--- src/rtl/ip_pkg.sv ---
// ip_pkg: shared constants and types for the DES-style initial-permutation pipe.
// Contents: lane width, the row-offset table S, lane-word and occupancy types.
// Optional feature macro used by consumers: IP_PERM_INV_EN (inverse mapping).
package ip_pkg;

   localparam int unsigned IP_LANE_W = 64;
   localparam int unsigned IP_ROWS   = 8;

   // Source-bit base offsets per output column: out[63-8r-c] = in[r + IP_S[c]]
   localparam int unsigned IP_S [IP_ROWS] = '{24, 56, 16, 48, 8, 40, 0, 32};

   typedef logic [IP_LANE_W-1:0] lane_t;

   // Occupancy of the output/skid pair; value equals the Count port
   typedef enum logic [1:0] {
      CNT_EMPTY = 2'd0,
      CNT_ONE   = 2'd1,
      CNT_FULL  = 2'd2
   } cnt_e;

endpackage

--- src/rtl/ip_lane_perm.sv ---
// ip_lane_perm: combinational DES initial permutation of one 64-bit lane.
// Ports:
//   Data  in  64  lane word
//   Inv   in  1   0 forward (IP), 1 inverse (IP^-1); ignored unless IP_PERM_INV_EN
//   Perm  out 64  permuted lane word
// Macro: IP_PERM_INV_EN compiles the inverse branch; otherwise always forward.
module ip_lane_perm
   import ip_pkg::*;
(
   input  logic [IP_LANE_W-1:0] Data,
   input  logic                 Inv,
   output logic [IP_LANE_W-1:0] Perm
);

   lane_t fwd_c;

   // Forward map
   always_comb begin
      fwd_c = '0;
      for (int unsigned r = 0; r < IP_ROWS; r++) begin
         for (int unsigned c = 0; c < IP_ROWS; c++) begin
            fwd_c[6'(63 - 8*r - c)] = Data[6'(r + IP_S[3'(c)])];
         end
      end
   end

`ifdef IP_PERM_INV_EN
   lane_t inv_c;

   // Inverse map: same wiring with source and destination swapped
   always_comb begin
      inv_c = '0;
      for (int unsigned r = 0; r < IP_ROWS; r++) begin
         for (int unsigned c = 0; c < IP_ROWS; c++) begin
            inv_c[6'(r + IP_S[3'(c)])] = Data[6'(63 - 8*r - c)];
         end
      end
   end

   assign Perm = Inv ? inv_c : fwd_c;
`else
   logic unused_inv;
   assign unused_inv = Inv;
   assign Perm       = fwd_c;
`endif

endmodule

--- src/rtl/ip_perm_pipe.sv ---
// ip_perm_pipe: registered LANES x 64-bit DES initial permutation with a
// valid/ready handshake and a 2-entry skid buffer (output reg + skid reg).
// Ports:
//   Clk        in  1   rising-edge clock
//   Reset      in  1   synchronous active-high reset
//   In         in  W   input block, W = 64*LANES
//   In_Inv     in  1   per-transaction mode, 0 forward / 1 inverse
//   In_Valid   in  1   In/In_Inv valid
//   In_Ready   out 1   can accept (registered)
//   Cipertext  out W   permuted block
//   Out_Valid  out 1   Cipertext valid
//   Out_Ready  in  1   downstream accepts
//   Count      out 2   entries held, 0..2
// Macro: IP_PERM_INV_EN enables inverse mode; undefined => forward only.
module ip_perm_pipe
   import ip_pkg::*;
#(
   parameter  int unsigned LANES = 2,
   localparam int unsigned W     = LANES * IP_LANE_W
) (
   input  logic         Clk,
   input  logic         Reset,
   input  logic [W-1:0] In,
   input  logic         In_Inv,
   input  logic         In_Valid,
   output logic         In_Ready,
   output logic [W-1:0] Cipertext,
   output logic         Out_Valid,
   input  logic         Out_Ready,
   output logic [1:0]   Count
);

   logic [W-1:0] perm_c;
   logic [W-1:0] cipher_q;
   logic [W-1:0] skid_q;
   logic         in_ready_q;
   logic         out_valid_q;
   cnt_e         state_q;
   logic         accept_c;
   logic         xfer_c;

   // Per-lane permutation; no bit crosses a lane boundary
   for (genvar k = 0; k < LANES; k++) begin : g_lane
      ip_lane_perm u_perm (
         .Data (In[k*IP_LANE_W +: IP_LANE_W]),
         .Inv  (In_Inv),
         .Perm (perm_c[k*IP_LANE_W +: IP_LANE_W])
      );
   end

   assign accept_c = In_Valid && in_ready_q;
   assign xfer_c   = out_valid_q && Out_Ready;

   // Occupancy FSM; entries store already-permuted words so the tag is dropped
   always_ff @(posedge Clk) begin
      if (Reset) begin
         state_q     <= CNT_EMPTY;
         cipher_q    <= '0;
         skid_q      <= '0;
         in_ready_q  <= 1'b1;
         out_valid_q <= 1'b0;
      end else begin
         case (state_q)
            CNT_EMPTY: begin
               if (accept_c) begin
                  cipher_q    <= perm_c;
                  out_valid_q <= 1'b1;
                  state_q     <= CNT_ONE;
               end
            end
            CNT_ONE: begin
               if (accept_c && !xfer_c) begin
                  skid_q     <= perm_c;
                  in_ready_q <= 1'b0;
                  state_q    <= CNT_FULL;
               end else if (!accept_c && xfer_c) begin
                  out_valid_q <= 1'b0;
                  state_q     <= CNT_EMPTY;
               end else if (accept_c && xfer_c) begin
                  // Pass-through: new word replaces the one leaving
                  cipher_q <= perm_c;
               end
            end
            CNT_FULL: begin
               // In_Ready is low here, so only a transfer can happen
               if (xfer_c) begin
                  cipher_q   <= skid_q;
                  in_ready_q <= 1'b1;
                  state_q    <= CNT_ONE;
               end
            end
            default: begin
               state_q     <= CNT_EMPTY;
               in_ready_q  <= 1'b1;
               out_valid_q <= 1'b0;
            end
         endcase
      end
   end

   assign In_Ready  = in_ready_q;
   assign Out_Valid = out_valid_q;
   assign Cipertext = cipher_q;
   assign Count     = state_q;

endmodule

--- config.mk ---
export PLATFORM = asap7
export DESIGN_NAME = ip_perm_pipe
export DESIGN_NICKNAME = d
export VERILOG_FILES = /design/src/rtl/ip_pkg.sv /design/src/rtl/ip_lane_perm.sv /design/src/rtl/ip_perm_pipe.sv
export SDC_FILE = /design/constraint.sdc
export NUM_CORES = 1
export LEC_CHECK = 0
export ABC_AREA = 1
export BUFFER_PORTS_ARGS = -buffer_cell BUFx4_ASAP7_75t_R
export CORE_ASPECT_RATIO = 1.4
export CORE_MARGIN = 0.75
export CORE_UTILIZATION = 45
export CORNER = BC
export CTS_CLUSTER_SIZE = 24
export DETAILED_ROUTE_END_ITERATION = 10
export GPL_TIMING_DRIVEN = 0
export PLACE_DENSITY = 0.7
export SLEW_MARGIN = 10
export SYNTH_ARGS = -nofsm -noshare
export SYNTH_HDL_FRONTEND = slang
export SYNTH_HIERARCHICAL = 1
export SYNTH_MINIMUM_KEEP_SIZE = 0
export SYNTH_SLANG_ARGS = --single-unit
export TNS_END_PERCENT = 1
--- constraint.sdc ---
# times in ps, capacitances in fF
create_clock -name Clk -period 210 [get_ports Clk]
set_input_delay 42 -clock Clk [delete_from_list [all_inputs] [get_ports Clk]]
set_output_delay 42 -clock Clk [all_outputs]
set_load 10 [all_outputs]
--- asap7_excerpts/config.mk ---
# From asap7/config.mk (excerpt)
# The design's config.mk overrides what is set with ?=.
export DONT_USE_CELLS          = *x1p*_ASAP7* *xp*_ASAP7*
export DONT_USE_CELLS          += SDF* ICG*
export MIN_ROUTING_LAYER       ?= M2
export MIN_CLK_ROUTING_LAYER   ?= M4
export MAX_ROUTING_LAYER       ?= M7
--- asap7_excerpts/tech.lef ---
# From asap7/lef/asap7_tech_1x_201209.lef (excerpt)
LAYER M2
  TYPE ROUTING ;
  DIRECTION HORIZONTAL ;
  WIDTH 0.018 ;
  PITCH 0.045 0.036 ;
END M2
LAYER M3
  TYPE ROUTING ;
  DIRECTION VERTICAL ;
  PITCH 0.036 ;
  WIDTH 0.018 ;
END M3
LAYER M4
  TYPE ROUTING ;
  DIRECTION HORIZONTAL ;
  PITCH 0.048 ;
  WIDTH 0.024 ;
END M4
LAYER M5
  TYPE ROUTING ;
  DIRECTION VERTICAL ;
  PITCH 0.048 ;
  WIDTH 0.024 ;
END M5
LAYER M6
  TYPE ROUTING ;
  DIRECTION HORIZONTAL ;
  PITCH 0.064 ;
  WIDTH 0.032 ;
END M6
LAYER M7
  TYPE ROUTING ;
  DIRECTION VERTICAL ;
  PITCH 0.064 ;
  WIDTH 0.032 ;
  TYPE ROUTING ;
  DIRECTION VERTICAL ;
END M7
# From asap7/lef/asap7sc7p5t_28_R_1x_220121a.lef (excerpt)
SITE asap7sc7p5t
  CLASS CORE ;
  SIZE 0.054 BY 0.270 ;
END asap7sc7p5t
--- asap7_excerpts/setRC.tcl ---
# From asap7/setRC.tcl (excerpt)
# Resistance in kohm and capacitance in fF, per um of wire. Final timing uses extracted values instead.
set_layer_rc -layer M2 -resistance 4.62311E-02 -capacitance 1.84542E-01
set_layer_rc -layer M3 -resistance 3.63251E-02 -capacitance 1.53955E-01
set_layer_rc -layer M4 -resistance 2.03083E-02 -capacitance 1.89434E-01
set_layer_rc -layer M5 -resistance 1.93005E-02 -capacitance 1.71593E-01
set_layer_rc -layer M6 -resistance 1.18619E-02 -capacitance 1.76146E-01
set_layer_rc -layer M7 -resistance 1.25311E-02 -capacitance 1.47030E-01
set_wire_rc -signal -resistance 3.23151E-02 -capacitance 1.73323E-01
set_wire_rc -clock -resistance 5.13971E-02 -capacitance 1.44549E-01
--- asap7_excerpts/cells.lib ---
/* Parts of the Liberty data used for synthesis and timing (excerpt, values as in the source).
   Cells: for some kinds of gate, the type with the most instances after synthesis (run 1). Some
   cells of the worst setup path after layout (run 1) are included. Some of that path's arcs have
   their delay table, with only the index points near the path's slews and loads. Further tables are
   examples, with their first few index points only. All files have the units and conditions of the
   first. Other cells, attributes and tables are omitted. */
/* asap7/lib/NLDM/asap7sc7p5t_INVBUF_RVT_FF_nldm_220122.lib.gz */
library (asap7sc7p5t_INVBUF_RVT_FF_nldm_211120) {
  delay_model : table_lookup;
  capacitive_load_unit (1,ff);
  leakage_power_unit : "1pW";
  time_unit : "1ps";
  voltage_unit : "1V";
  input_threshold_pct_fall : 50;
  input_threshold_pct_rise : 50;
  nom_temperature : 0;
  nom_voltage : 0.77;
  output_threshold_pct_fall : 50;
  output_threshold_pct_rise : 50;
  slew_lower_threshold_pct_fall : 10;
  slew_lower_threshold_pct_rise : 10;
  slew_upper_threshold_pct_fall : 90;
  slew_upper_threshold_pct_rise : 90;
  operating_conditions (PVT_0P77V_0C) {
    process : 1;
    temperature : 0;
    voltage : 0.77;
  }
  lu_table_template (delay_template_7x7_x1) {
    variable_1 : input_net_transition;
    variable_2 : total_output_net_capacitance;
  }
  cell (BUFx4_ASAP7_75t_R) {
    area : 0.10206;
    pin (Y) {
      direction : output;
      function : "A";
      timing () {
        related_pin : "A";
        timing_sense : positive_unate;
        timing_type : combinational;
        cell_rise (delay_template_7x7_x1) {
          index_1 ("10, 20, 40");
          index_2 ("5.76, 11.52");
          values ( \
            "22.2241, 26.7628", \
            "25.2545, 29.7397", \
            "30.476, 35.002" \
          );
        }
      }
    }
    pin (A) {
      direction : input;
      capacitance : 0.581966;
      rise_capacitance : 0.581966;
      fall_capacitance : 0.581489;
    }
  }
  cell (INVx3_ASAP7_75t_R) {
    area : 0.0729;
    pin (Y) {
      direction : output;
      function : "!A";
      timing () {
        related_pin : "A";
        timing_sense : negative_unate;
        timing_type : combinational;
        cell_rise (delay_template_7x7_x1) {
          index_1 ("20, 40");
          index_2 ("5.76, 11.52, 23.04");
          values ( \
            "13.0249, 18.538, 28.7518", \
            "17.4437, 24.6843, 35.7871" \
          );
        }
      }
    }
    pin (A) {
      direction : input;
      capacitance : 1.95945;
      rise_capacitance : 1.95867;
      fall_capacitance : 1.95945;
    }
  }
}
/* asap7/lib/NLDM/asap7sc7p5t_OA_RVT_FF_nldm_211120.lib.gz */
library (asap7sc7p5t_OA_RVT_FF_nldm_211120) {
  power_lut_template (power_template_7x7_x1) {
    variable_1 : input_transition_time;
    variable_2 : total_output_net_capacitance;
  }
  cell (OAI21x1_ASAP7_75t_R) {
    area : 0.11664;
    leakage_power () {
      value : 91.5746;
    }
    pin (Y) {
      direction : output;
      function : "(!A1 * !A2) + (!B)";
      internal_power () {
        related_pin : "B";
        when : "(!A1 * A2)";
        rise_power (power_template_7x7_x1) {
          index_1 ("5, 10, 20");
          index_2 ("0.72, 1.44");
          values ( \
            "0.448331, 0.457", \
            "0.437945, 0.443176", \
            "0.438069, 0.442039" \
          );
        }
      }
    }
    pin (A1) {
      direction : input;
      capacitance : 1.23921;
      rise_capacitance : 1.23921;
      fall_capacitance : 1.22492;
    }
    pin (A2) {
      direction : input;
      capacitance : 1.07892;
      rise_capacitance : 1.07761;
      fall_capacitance : 1.07892;
    }
    pin (B) {
      direction : input;
      capacitance : 1.37889;
      rise_capacitance : 1.37827;
      fall_capacitance : 1.37889;
    }
  }
}
/* asap7/lib/NLDM/asap7sc7p5t_SIMPLE_RVT_FF_nldm_211120.lib.gz */
library (asap7sc7p5t_SIMPLE_RVT_FF_nldm_250407) {
  cell (AND2x2_ASAP7_75t_R) {
    area : 0.08748;
    cell_leakage_power : 91.3895;
    leakage_power () {
      value : 91.3895;
    }
    pin (Y) {
      direction : output;
      function : "(A * B)";
    }
    pin (A) {
      direction : input;
      capacitance : 0.565527;
      rise_capacitance : 0.565527;
      fall_capacitance : 0.554236;
    }
    pin (B) {
      direction : input;
      capacitance : 0.577011;
      rise_capacitance : 0.576139;
      fall_capacitance : 0.577011;
    }
  }
  cell (NOR2x1_ASAP7_75t_R) {
    area : 0.08748;
    cell_leakage_power : 45.8729;
    leakage_power () {
      value : 45.8729;
    }
    pin (Y) {
      direction : output;
      function : "(!A * !B)";
    }
    pin (A) {
      direction : input;
      capacitance : 1.08944;
      rise_capacitance : 1.05275;
      fall_capacitance : 1.08944;
    }
    pin (B) {
      direction : input;
      capacitance : 1.10419;
      rise_capacitance : 1.10419;
      fall_capacitance : 1.10223;
    }
  }
}
/* asap7/lib/NLDM/asap7sc7p5t_SEQ_RVT_FF_nldm_220123.lib */
library (asap7sc7p5t_SEQ_RVT_FF_nldm_220123) {
  lu_table_template (delay_template_7x7) {
    variable_1 : input_net_transition;
    variable_2 : total_output_net_capacitance;
  }
  power_lut_template (passive_power_template_7x1) {
    variable_1 : input_transition_time;
  }
  cell (DFFHQNx1_ASAP7_75t_R) {
    area : 0.2916;
    leakage_power () {
      value : 150.698;
    }
    pin (QN) {
      direction : output;
      function : "IQN";
    }
    pin (CLK) {
      direction : input;
      capacitance : 0.52201;
      rise_capacitance : 0.517449;
      fall_capacitance : 0.52201;
      internal_power () {
        when : "(!D * !QN)";
        fall_power (passive_power_template_7x1) {
          index_1 ("5, 10");
          values ( \
            "0.729938, 0.724046" \
          );
        }
      }
    }
    pin (D) {
      direction : input;
      capacitance : 0.62135;
      rise_capacitance : 0.62135;
      fall_capacitance : 0.619256;
    }
    ff (IQN,IQNN) {
      clocked_on : "CLK";
      next_state : "!D";
    }
  }
  cell (DFFHQNx2_ASAP7_75t_R) {
    area : 0.30618;
    pin (QN) {
      direction : output;
      function : "IQN";
      timing () {
        related_pin : "CLK";
        timing_sense : non_unate;
        timing_type : rising_edge;
        cell_fall (delay_template_7x7) {
          index_1 ("10, 20");
          index_2 ("2.88, 5.76");
          values ( \
            "45.5373, 52.0612", \
            "48.2708, 54.794" \
          );
        }
      }
    }
    pin (CLK) {
      direction : input;
      capacitance : 0.521959;
      rise_capacitance : 0.517415;
      fall_capacitance : 0.521959;
    }
    pin (D) {
      direction : input;
      capacitance : 0.621553;
      rise_capacitance : 0.621553;
      fall_capacitance : 0.619432;
    }
    ff (IQN,IQNN) {
      clocked_on : "CLK";
      next_state : "!D";
    }
  }
}
## Cells and area after synthesis (run 1), for the excerpt's cell types

Instances and area:

| cell | count | area of all instances (µm²) |
|---|---|---|
| OAI21x1 | 387 | 45.140 |
| DFFHQNx1 | 260 | 75.816 |
| NOR2x1 | 259 | 22.657 |
| AND2x2 | 258 | 22.570 |
| BUFx4 | 5 | 0.510 |
| INVx3 | 1 | 0.073 |
| types not in the excerpt (12) | 518 | 37.325 |
| total | 1688 | 204.091 |

## Slew, load and delay along the final worst setup path (run 1)

With extracted wires. A load is pins plus wire; the timer also models wire resistance, so a delay can differ from the table's value at that load.

| launch | value |
|---|---|
| path type | reg-to-output |
| clock arrival at the launching flip-flop | 62.4 ps |

Arc by arc:

| cell | arc | edge in and out | input wire delay (ps) | slew at the input (ps) | fanout | load (fF) | cell delay (ps) | arrival at the output (ps) |
|---|---|---|---|---|---|---|---|---|
| DFFHQNx2 | CLK->QN | rise->fall | 0.0 | 14.4 | 4 | 5.69 | 52.8 | 115.2 |
| INVx3 | A->Y | fall->rise | 0.6 | 29.0 | 6 | 7.97 | 17.2 | 133.1 |
| BUFx4 | A->Y | rise->rise | 0.5 | 23.3 | 1 | 10.85 | 29.3 | 162.8 |

| at the end point | value |
|---|---|
| data arrival time | 164.4 ps |
| required time | 168.0 ps |
| path slack | 3.6 ps |

==> out/metrics.cfg, run 1 <==
[global_route]
grt_pass1_wl_um = 6860
grt_usage_pct = 10.0
grt_pass1_vias = 13500
gr-total-overflow = 0
grt_max_degree = 25

[power_and_ir_drop]
powerDensity_mw_per_mm2 = 26300
peakVddDrop_mv = 7.23
power_mw = 6.30
p_leak_nw = 146

[synthesis]
ys_types = 18
avgSynthCellArea_um2 = 0.121
ys_seq_elements = 260
yosysWarnings = 34
yosysTopAreaCell = DFFHQNx1
synthesis.nets = 1821
synth-seq-area-share_pct = 37.1
synthTopCellsByArea = DFFHQNx1 (37%), OAI21x1 (22%), NOR2x1 (11%), AND2x2 (11%), BUFx2 (7.0%)
synth_top_area_share_pct = 37.1
syn_inst = 1688
netlist_area_um2 = 204

[cts]
cts_buffers = 15
clock_latency_ps = 62
cts_num_sinks = 260
clk_pin_slew_ps = 19
cts_buffer_depth = 3
postCtsSetupBuffers = 0
clockRootBuffer = BUFx8
h-tree-depth = 1
cts_tree = done

[place]
place_inst = 2008
port_buffers = 134
dp_hpwl_um = 3180
gp_congestion = 0.557

[route]
vias = 13400
drt_first_pass_iters = 4
drt_wl_total_um = 4290
ant_nets = 0
wl_per_cell_um = 1.98
drtIter0Drc = 153
via_per_inst = 6.21
drcViolationCount = 0

[floorplan]
num_rows = 93
io_pins = 265
core_area_um2 = 452
die_w_um = 19.5
dieArea_um2 = 521
start_util_pct = 45.2
fp.dieH_um = 26.7

[setup_path]
slowest_stage = DFFHQNx2
worstPathMaxFanout = 6
cp_cell_sequence = INVx3 -> BUFx4
critPathCaptureType = primary output
crit_path_max_incr_delay_ps = 53
crit_path_start_kind = flip-flop
worstPathRequired_ps = 168
critical_path_class = flip-flop to primary output
crit_arrival_ps = 164

[timing]
period_needed_ps = 206
setup_tns_ps = 0
hold_viol = 0
rsz0062_at_grt = true
maxSlewViolCount = 0
min_period_over_period_pct = 98.3
worst_pin_slew_ps = 56.5
clock_skew_ps = 4.98
slew-limit-headroom_pct = 82.3
clock.fmax_mhz = 4840
setup_viol = 0

[finish]
nets = 2102
drive_gt1_share_pct = 40.3
instances_no_fill = 2163
nFillCells = 2401
diodes = 0
syn_to_final_growth_pct = 17.2

[hold_path]
hold_class = input port to flip-flop

[flow_run]
drv_cap = 0

[outcome]
status = finished, final reports clean

==> layout make-up <==
type                    count  area [um2]  area share, %
flip-flops and latches    260        75.8           31.7
multi-input cells        1051         104           43.3
clock buffers              24        5.80           2.43
repair buffers            264        23.2           9.69
plain buffers             242        19.0           7.93
well taps                 186        5.42           2.27
inverters                 135        5.95           2.49
clock inverters             1       0.350          0.146
==> worst max-delay path, delay by kind of cell, from the launching register on <==
family / cells / cell delay (ps)
flip-flops: 1 / 53
buffers and inverters: 2 / 46
==> logic make-up after synthesis <==
group | count (synthesis) | synth area share (%)
AND/OR/NAND/NOR | 656 | 28.2
flip-flops | 260 | 37.1
buffers and inverters | 377 | 12.1
AO/OA/AOI/OAI | 395 | 22.5
==> through the flow <==
stage	hold slack (ps)	util, %	cell area, um2	worst slack, ps
final	3.92	53.0	239	3.58
after global routing	2.13	53.0	239	-3.75
after CTS	2.75	52.9	239	0.173
after detailed placement	44.6	49.4	223	-19.2
after global placement	44.3	49.4	223	-17.8
after floorplan	46.8	-	204	1.67
==> cells in the final DEF (no fill, tap or decap), drive strengths merged <==
cell,Yosys,final
AOI21,3,3
AO21,4,4
INV,135,135
CKINVDC,0,1
AND2,258,258
OA21,1,1
BUF,242,530
NAND3,1,1
OAI21,387,387
NOR2,259,259
DFFHQN,260,260
NAND2,138,138
==> registers in the layout (all words and copies together), names as in the netlist <==
register	count
Cipertext	128
skid_q	128
Count	2
In_Ready	1
Out_Valid	1
==> cells in the mapped netlist <==
library cell and instances:
AND2x2 258, AO21x1 4, AOI21x1 3, BUFx2 195
BUFx3 32, BUFx4 5, BUFx5 8, BUFx6f 2
DFFHQNx1 260, INVx1 133, INVx2 1, INVx3 1
NAND2x1 135, NAND2x2 3, NAND3x1 1, NOR2x1 259
OA21x2 1, OAI21x1 387
==> power breakdown <==
group	internal (mW)	total [mW]	switching, mW
sequential	2.25	2.39	0.142
combinational	1.01	2.46	1.45
clock	0.766	1.44	0.676
==> final timing paths <==
kind                                   from  depth (start not counted)  slack (ps)             end
worst max-delay path               Count[1]                          2           4        Count[1]
worst min-delay path                  In[5]                          4           4      skid_q[17]
worst max register to register     Count[1]                          8           8   Cipertext[54]
worst min register to register  skid_q[108]                          3          43  Cipertext[108]
==> repair_timing <==
item	CTS	global route
cloned	0	0
resized for setup	2	15
setup endpoints to repair	33	162
hold buffers	130	0
hold endpoints to repair	131	0
pin swaps	0	0
==> routing by layer <==
metal | track usage [%] | wire length, um | vias up
M1 | - | - | 5651
M2 | 23.0 | 1760 | 7139
M3 | 21.1 | 2110 | 526
M4 | 2.74 | 313 | 123
M5 | 1.76 | 100 | 0
M6 | 0 | 0 | 0
M7 | 0 | 0 | -
(Power assumes the default switching activity.)
==> inputs of run 2 (changes only) <==
- ABC_AREA: 1 -> 0
- CTS_CLUSTER_DIAMETER: unset -> 30
==> run 2 against run 1 <==
  * Combinational power rose by 11%
  * Worst setup slack improved by 4.2 ps
  * Synthesized area rose by 0.38%
  * Global-route usage rose by 1.3 points
  * Fmax rose by 2.1%
  * Final area fell by 4.3%
  * Via count rose by 17%
  * Non-clock buffer count fell by 56
==> out/metrics.cfg, run 2 <==
[outcome]
status = finished, final reports clean

[route]
wl_per_cell_um = 2.44
drt_first_pass_iters = 4
vias = 15700
via_per_inst = 7.52
ant_nets = 0
drtIter0Drc = 449
drcViolationCount = 0
drt_wl_total_um = 5100

[timing]
hold_viol = 0
clock.fmax_mhz = 4940
slew-limit-headroom_pct = 85.2
setup_tns_ps = 0
maxSlewViolCount = 0
holdWs_ps = 8.13
clock_skew_ps = 6.49
worst_pin_slew_ps = 47.4
setup_viol = 0
setup_ws_ps = 7.76
min_period_over_period_pct = 96.3
rsz0062_at_grt = false
period_needed_ps = 202

[finish]
nFillCells = 2505
final_cell_mix = OA211x2 (386), BUFx2 (282), INVx1 (260)
diodes = 0
layout_commonest_cell = OA211x2
drive_gt1_share_pct = 50.5
nets = 2039
final_util_pct = 50.7
syn_to_final_growth_pct = 11.7
instances_no_fill = 2092

[synthesis]
synth_most_common_cell = OA211x2
synthesis.nets = 1886
yosysWarnings = 34
syn_inst = 1753
async_reset_ff_share_pct = 0
synthTopCellsByArea = DFFHQNx1 (37%), OA211x2 (22%), BUFx2 (10%), AO21x1 (6.8%), INVx1 (5.6%)
yosysTopAreaCell = DFFHQNx1
synth_top_area_share_pct = 37.0
synth_common_cells = OA211x2 (386), BUFx2 (285), DFFHQNx1 (260), INVx1 (260), AO21x1 (159)
synth-seq-area-share_pct = 37.0
synth_ff_type = DFFHQNx1
ys_seq_elements = 260
netlist_area_um2 = 205
avgSynthCellArea_um2 = 0.117
ys_types = 23

[cts]
clock_latency_ps = 65
cts_hold_buf = 0
cts_tree = done
cts_num_sinks = 260
cts_buffers = 14
cts_buffer_depth = 3
h-tree-depth = 1
clk_pin_slew_ps = 15
clockRootBuffer = BUFx8

[place]
gp_congestion = 0.562
port_buffers = 134
place_ws_ps = -13.6
place_inst = 2073
dp_hpwl_um = 3760

[flow_run]
drv_cap = 0

[power_and_ir_drop]
powerDensity_mw_per_mm2 = 28600
peakVddDrop_mv = 7.90
internal_power_mw = 4.12
seqPwrFrac_pct = 39.3
switching_share_pct = 37.0
netSwitchingPower_mw = 2.42
pwr-share-clk_pct = 18.7
combPwrFrac_pct = 41.9
p_leak_nw = 151

[global_route]
m3_usage_pct = 23.5
m4_usage_pct = 2.92
grt_usage_pct = 11.4
grt_pass1_wl_um = 7670
grt_max_degree = 25
grt-busiest-layer = M2
grt_pass1_vias = 14300
gr-total-overflow = 0
m2_usage_pct = 26.9

[setup_path]
crit_path_start_kind = flip-flop
worstPathMaxFanout = 10
cp_num_buf_inv = 3
slowest_stage = DFFHQNx2
path_delay_family = flip-flops
cp_cell_sequence = INVx3 -> BUFx6f -> BUFx6f
worstPathRequired_ps = 168
rrSetupSlack_ps = 8
worstReg2RegEnd = Cipertext[24]
crit_arrival_ps = 160
critical_path_class = flip-flop to primary output
critPathCaptureType = primary output
cp-startpoint = Count[1]
path_common_cell = BUFx6f
crit_path_max_incr_delay_ps = 47
reg2reg_depth = 6
rr_startpoint = Count[1]

[floorplan]
die_w_um = 19.5
core_area_um2 = 452
io_pins = 265
num_rows = 93
start_util_pct = 45.4
dieArea_um2 = 522
fp.dieH_um = 26.7

[hold_path]
hold_class = input port to flip-flop
hp-start = In_Valid
whs_path_depth = 3
hold_path_end = In_Ready

-- run 2: changes by cell type after synthesis, moves of 20 or more --
cell	change
AO21x1	+155
AND2x2	-257
OR3x1	+130
INVx1	+127
BUFx3	-20
NOR2x1	-130
OA211x2	+386
BUFx2	+90
NAND2x1	-133
OAI21x1	-385
AO21x2	+100
-- run 2: metrics by stage --
| stage | area (um2) | power [mW] |
|---|---|---|
| 6_report | 229 | 6.54 |
| 3_3_place_gp | 224 | 5.35 |
| 5_1_grt | 229 | 6.70 |
| 3_5_place_dp | 224 | 5.36 |
| 4_1_cts | 229 | 6.55 |
| 2_1_floorplan | 205 | 4.80 |
-- run 2: cell families (layout without fill, tap and decap cells) --
logic type	count (synthesis)	count (layout)	share of synthesized area [%]
AO/OA/AOI/OAI	652	652	34.1
buffers and inverters	576	729	17.5
AND/OR/NAND/NOR	264	264	11.3
flip-flops	260	260	37.0
XOR/XNOR	1	1	0.0783
-- run 2: worst max-delay path by stage --
stage	endpoint	slack, ps	depth (start not counted)
global placement	skid_q[92]	-14	7
floorplan	skid_q[107]	10	6
global route	Count[1]	2	3
CTS	skid_q[21]	2	7
detailed placement	skid_q[26]	-14	7
finish	Count[1]	8	3
-- run 2: power by group through the flow --
stage / clock, mW / combinational (mW) / sequential, mW
after global placement: 0 / 2.72 / 2.64
after global routing: 1.28 / 2.84 / 2.58
after CTS: 1.23 / 2.74 / 2.57
after floorplan: 0 / 2.19 / 2.61
after detailed placement: 0 / 2.73 / 2.64
final: 1.22 / 2.74 / 2.57
-- run 2: cell type report --
type / count / area, um2 / share of cell area (%)
buffer: 313 / 24.3 / 10.6
clock buffer: 15 / 4.37 / 1.91
clock inverter: 1 / 0.0729 / 0.0318
inverter: 263 / 11.6 / 5.06
multi-input combinational: 917 / 93.2 / 40.7
sequential: 260 / 75.8 / 33.1
tap: 186 / 5.42 / 2.37
timing repair buffer: 137 / 14.0 / 6.13
-- run 2: layer usage --
metal  wire length [um]  share of wire (%)
M2                 1970                 39
M3                 2460                 48
M4                  543                 11
M5                  120                2.4
M6                    0                  0
M7                    0                  0
-- run 2: what timing repair did --
item	in CTS	in global routing
gates resized for setup	7	3
pin swaps	0	0
gates cloned	0	0
endpoints found under the setup margin	225	191
setup buffers	1	2
-- run 2: worst reg2reg max path, stage delays in order, from the launching register on --
cell and delay [ps]:
DFFHQNx2 47, BUFx3 20, OR4x2 38, BUFx12f 22, BUFx6f 21, OA211x2 28
AO21x2 18
==> inputs of run 3 (changes only) <==
- CORE_UTILIZATION: 45 -> 62
- PLACE_DENSITY: 0.7 -> 0.89
- clock period: 210 -> 245 ps (I/O delays scaled with it)
==> run 3 against run 2 <==
  * Non-clock buffer count decreased by 4
  * Register-to-register slack improved by 6 ps
  * Sequential cell count unchanged
  * Worst setup slack improved by 5.4 ps
==> out/metrics.cfg, run 3 (synthesized netlist as in run 2, its figures left out) <==
[cts]
clockRootBuffer = BUFx8
postCtsSetupBuffers = 0
cts_buffer_depth = 3
clock_latency_ps = 65
cts_tree = done
h-tree-depth = 1
cts_buffers = 14
cts_hold_buf = 0
ctsResizeCount = 1
cts_num_sinks = 260
clk_pin_slew_ps = 15

[floorplan]
start_util_pct = 62.6
die_w_um = 16.9
num_rows = 79
dieArea_um2 = 388
io_pins = 265
core_area_um2 = 327
fp.dieH_um = 23.0

[power_and_ir_drop]
peakVddDrop_mv = 12.5
power_mw = 5.59
p_leak_nw = 150
powerDensity_mw_per_mm2 = 24500

[setup_path]
worstPathMaxFanout = 16
critical_path_class = flip-flop to primary output
crit_arrival_ps = 183
crit_path_start_kind = flip-flop
worstPathRequired_ps = 196
critPathCaptureType = primary output

[route]
wl_per_cell_um = 2.31
ant_nets = 0
drtIter0Drc = 607
drt_first_pass_iters = 4
drt_wl_total_um = 4770
drcViolationCount = 0
via_per_inst = 7.81
vias = 16100

[timing]
worst_pin_slew_ps = 48.9
maxSlewViolCount = 0
setup_tns_ps = 0
hold_viol = 0
period_needed_ps = 232
clock_skew_ps = 6.86
slew-limit-headroom_pct = 84.7
min_period_over_period_pct = 94.6
clock.fmax_mhz = 4310
setup_viol = 0
holdWs_ps = 17.6
rsz0062_at_grt = false

[global_route]
grt_usage_pct = 14.4
m4_usage_pct = 3.52
grt-busiest-layer = M2
gr-total-overflow = 0
m2_usage_pct = 32.9
grt_pass1_wl_um = 7390
m3_usage_pct = 30.5
grt_pass1_vias = 14700
grt_max_degree = 25

[outcome]
status = finished, final reports clean

[flow_run]
drv_cap = 0

[finish]
layout_commonest_cell = OA211x2
nets = 2035
syn_to_final_growth_pct = 11.1
drive_gt1_share_pct = 50.4
final_cell_mix = OA211x2 (386), BUFx2 (284), INVx1 (260)
diodes = 0

[place]
gp_congestion = 0.575
port_buffers = 134
dp_hpwl_um = 3490

[hold_path]
hold_class = input port to flip-flop

## run 3: cell count changes in the layout (fill, tap and decap cells not counted)
cell,delta
BUFx2,+2
BUFx3,-4
BUFx4,+1
BUFx6f,-3
DFFHQNx1,+1
DFFHQNx2,-1
INVx2,+1
INVx3,-1
## run 3: worst paths after layout
| check | slack, ps | depth (start not counted) | end | start |
|---|---|---|---|---|
| min reg2reg | 51 | 2 | skid_q[71] | skid_q[71] |
| min | 18 | 3 | In_Ready | In_Valid |
| max reg2reg | 14 | 7 | Cipertext[48] | Count[1] |
| max | 13 | 2 | Count[1] | Count[1] |
## run 3: cell type report
| class | instances | area [um2] |
|---|---|---|
| plain buffers | 312 | 24.2 |
| clock buffers | 15 | 4.37 |
| clock inverters | 1 | 0.0729 |
| fillers | 1732 | 99.6 |
| inverters | 263 | 11.6 |
| multi-input cells | 917 | 93.2 |
| flip-flops and latches | 260 | 75.8 |
| well taps | 158 | 4.61 |
| repair buffers | 134 | 13.7 |
## run 3: critical path, cell delays in order, from the launching register on
cell	delay (ps)
DFFHQNx2	51
INVx2	28
BUFx4	35
## run 3: stage by stage
step / instance area [um2] / util, % / setup slack, ps / cells
after floorplan: 205 / - / 44.8 / 1753
after global placement: 223 / 68.2 / 21.2 / 2045
after detailed placement: 223 / 68.2 / 19.0 / 2045
after CTS: 228 / 69.6 / 0.964 / 2061
after global routing: 228 / 69.6 / 6.61 / 2060
final: 228 / 69.6 / 13.1 / 2060
## run 3: per-layer routing
metal | vias up | wire, um
M7 | - | 0
M6 | 0 | 1
M5 | 2 | 150
M4 | 184 | 630
M3 | 1404 | 2400
M2 | 8353 | 1580
M1 | 6151 | -
## run 3: where the power goes
part	switching (mW)	leakage, nW	internal (mW)
Sequential	0.145	42.5	2.06
Combinational	1.38	103	0.959
Clock	0.538	4.42	0.505
Total	2.06	150	3.52
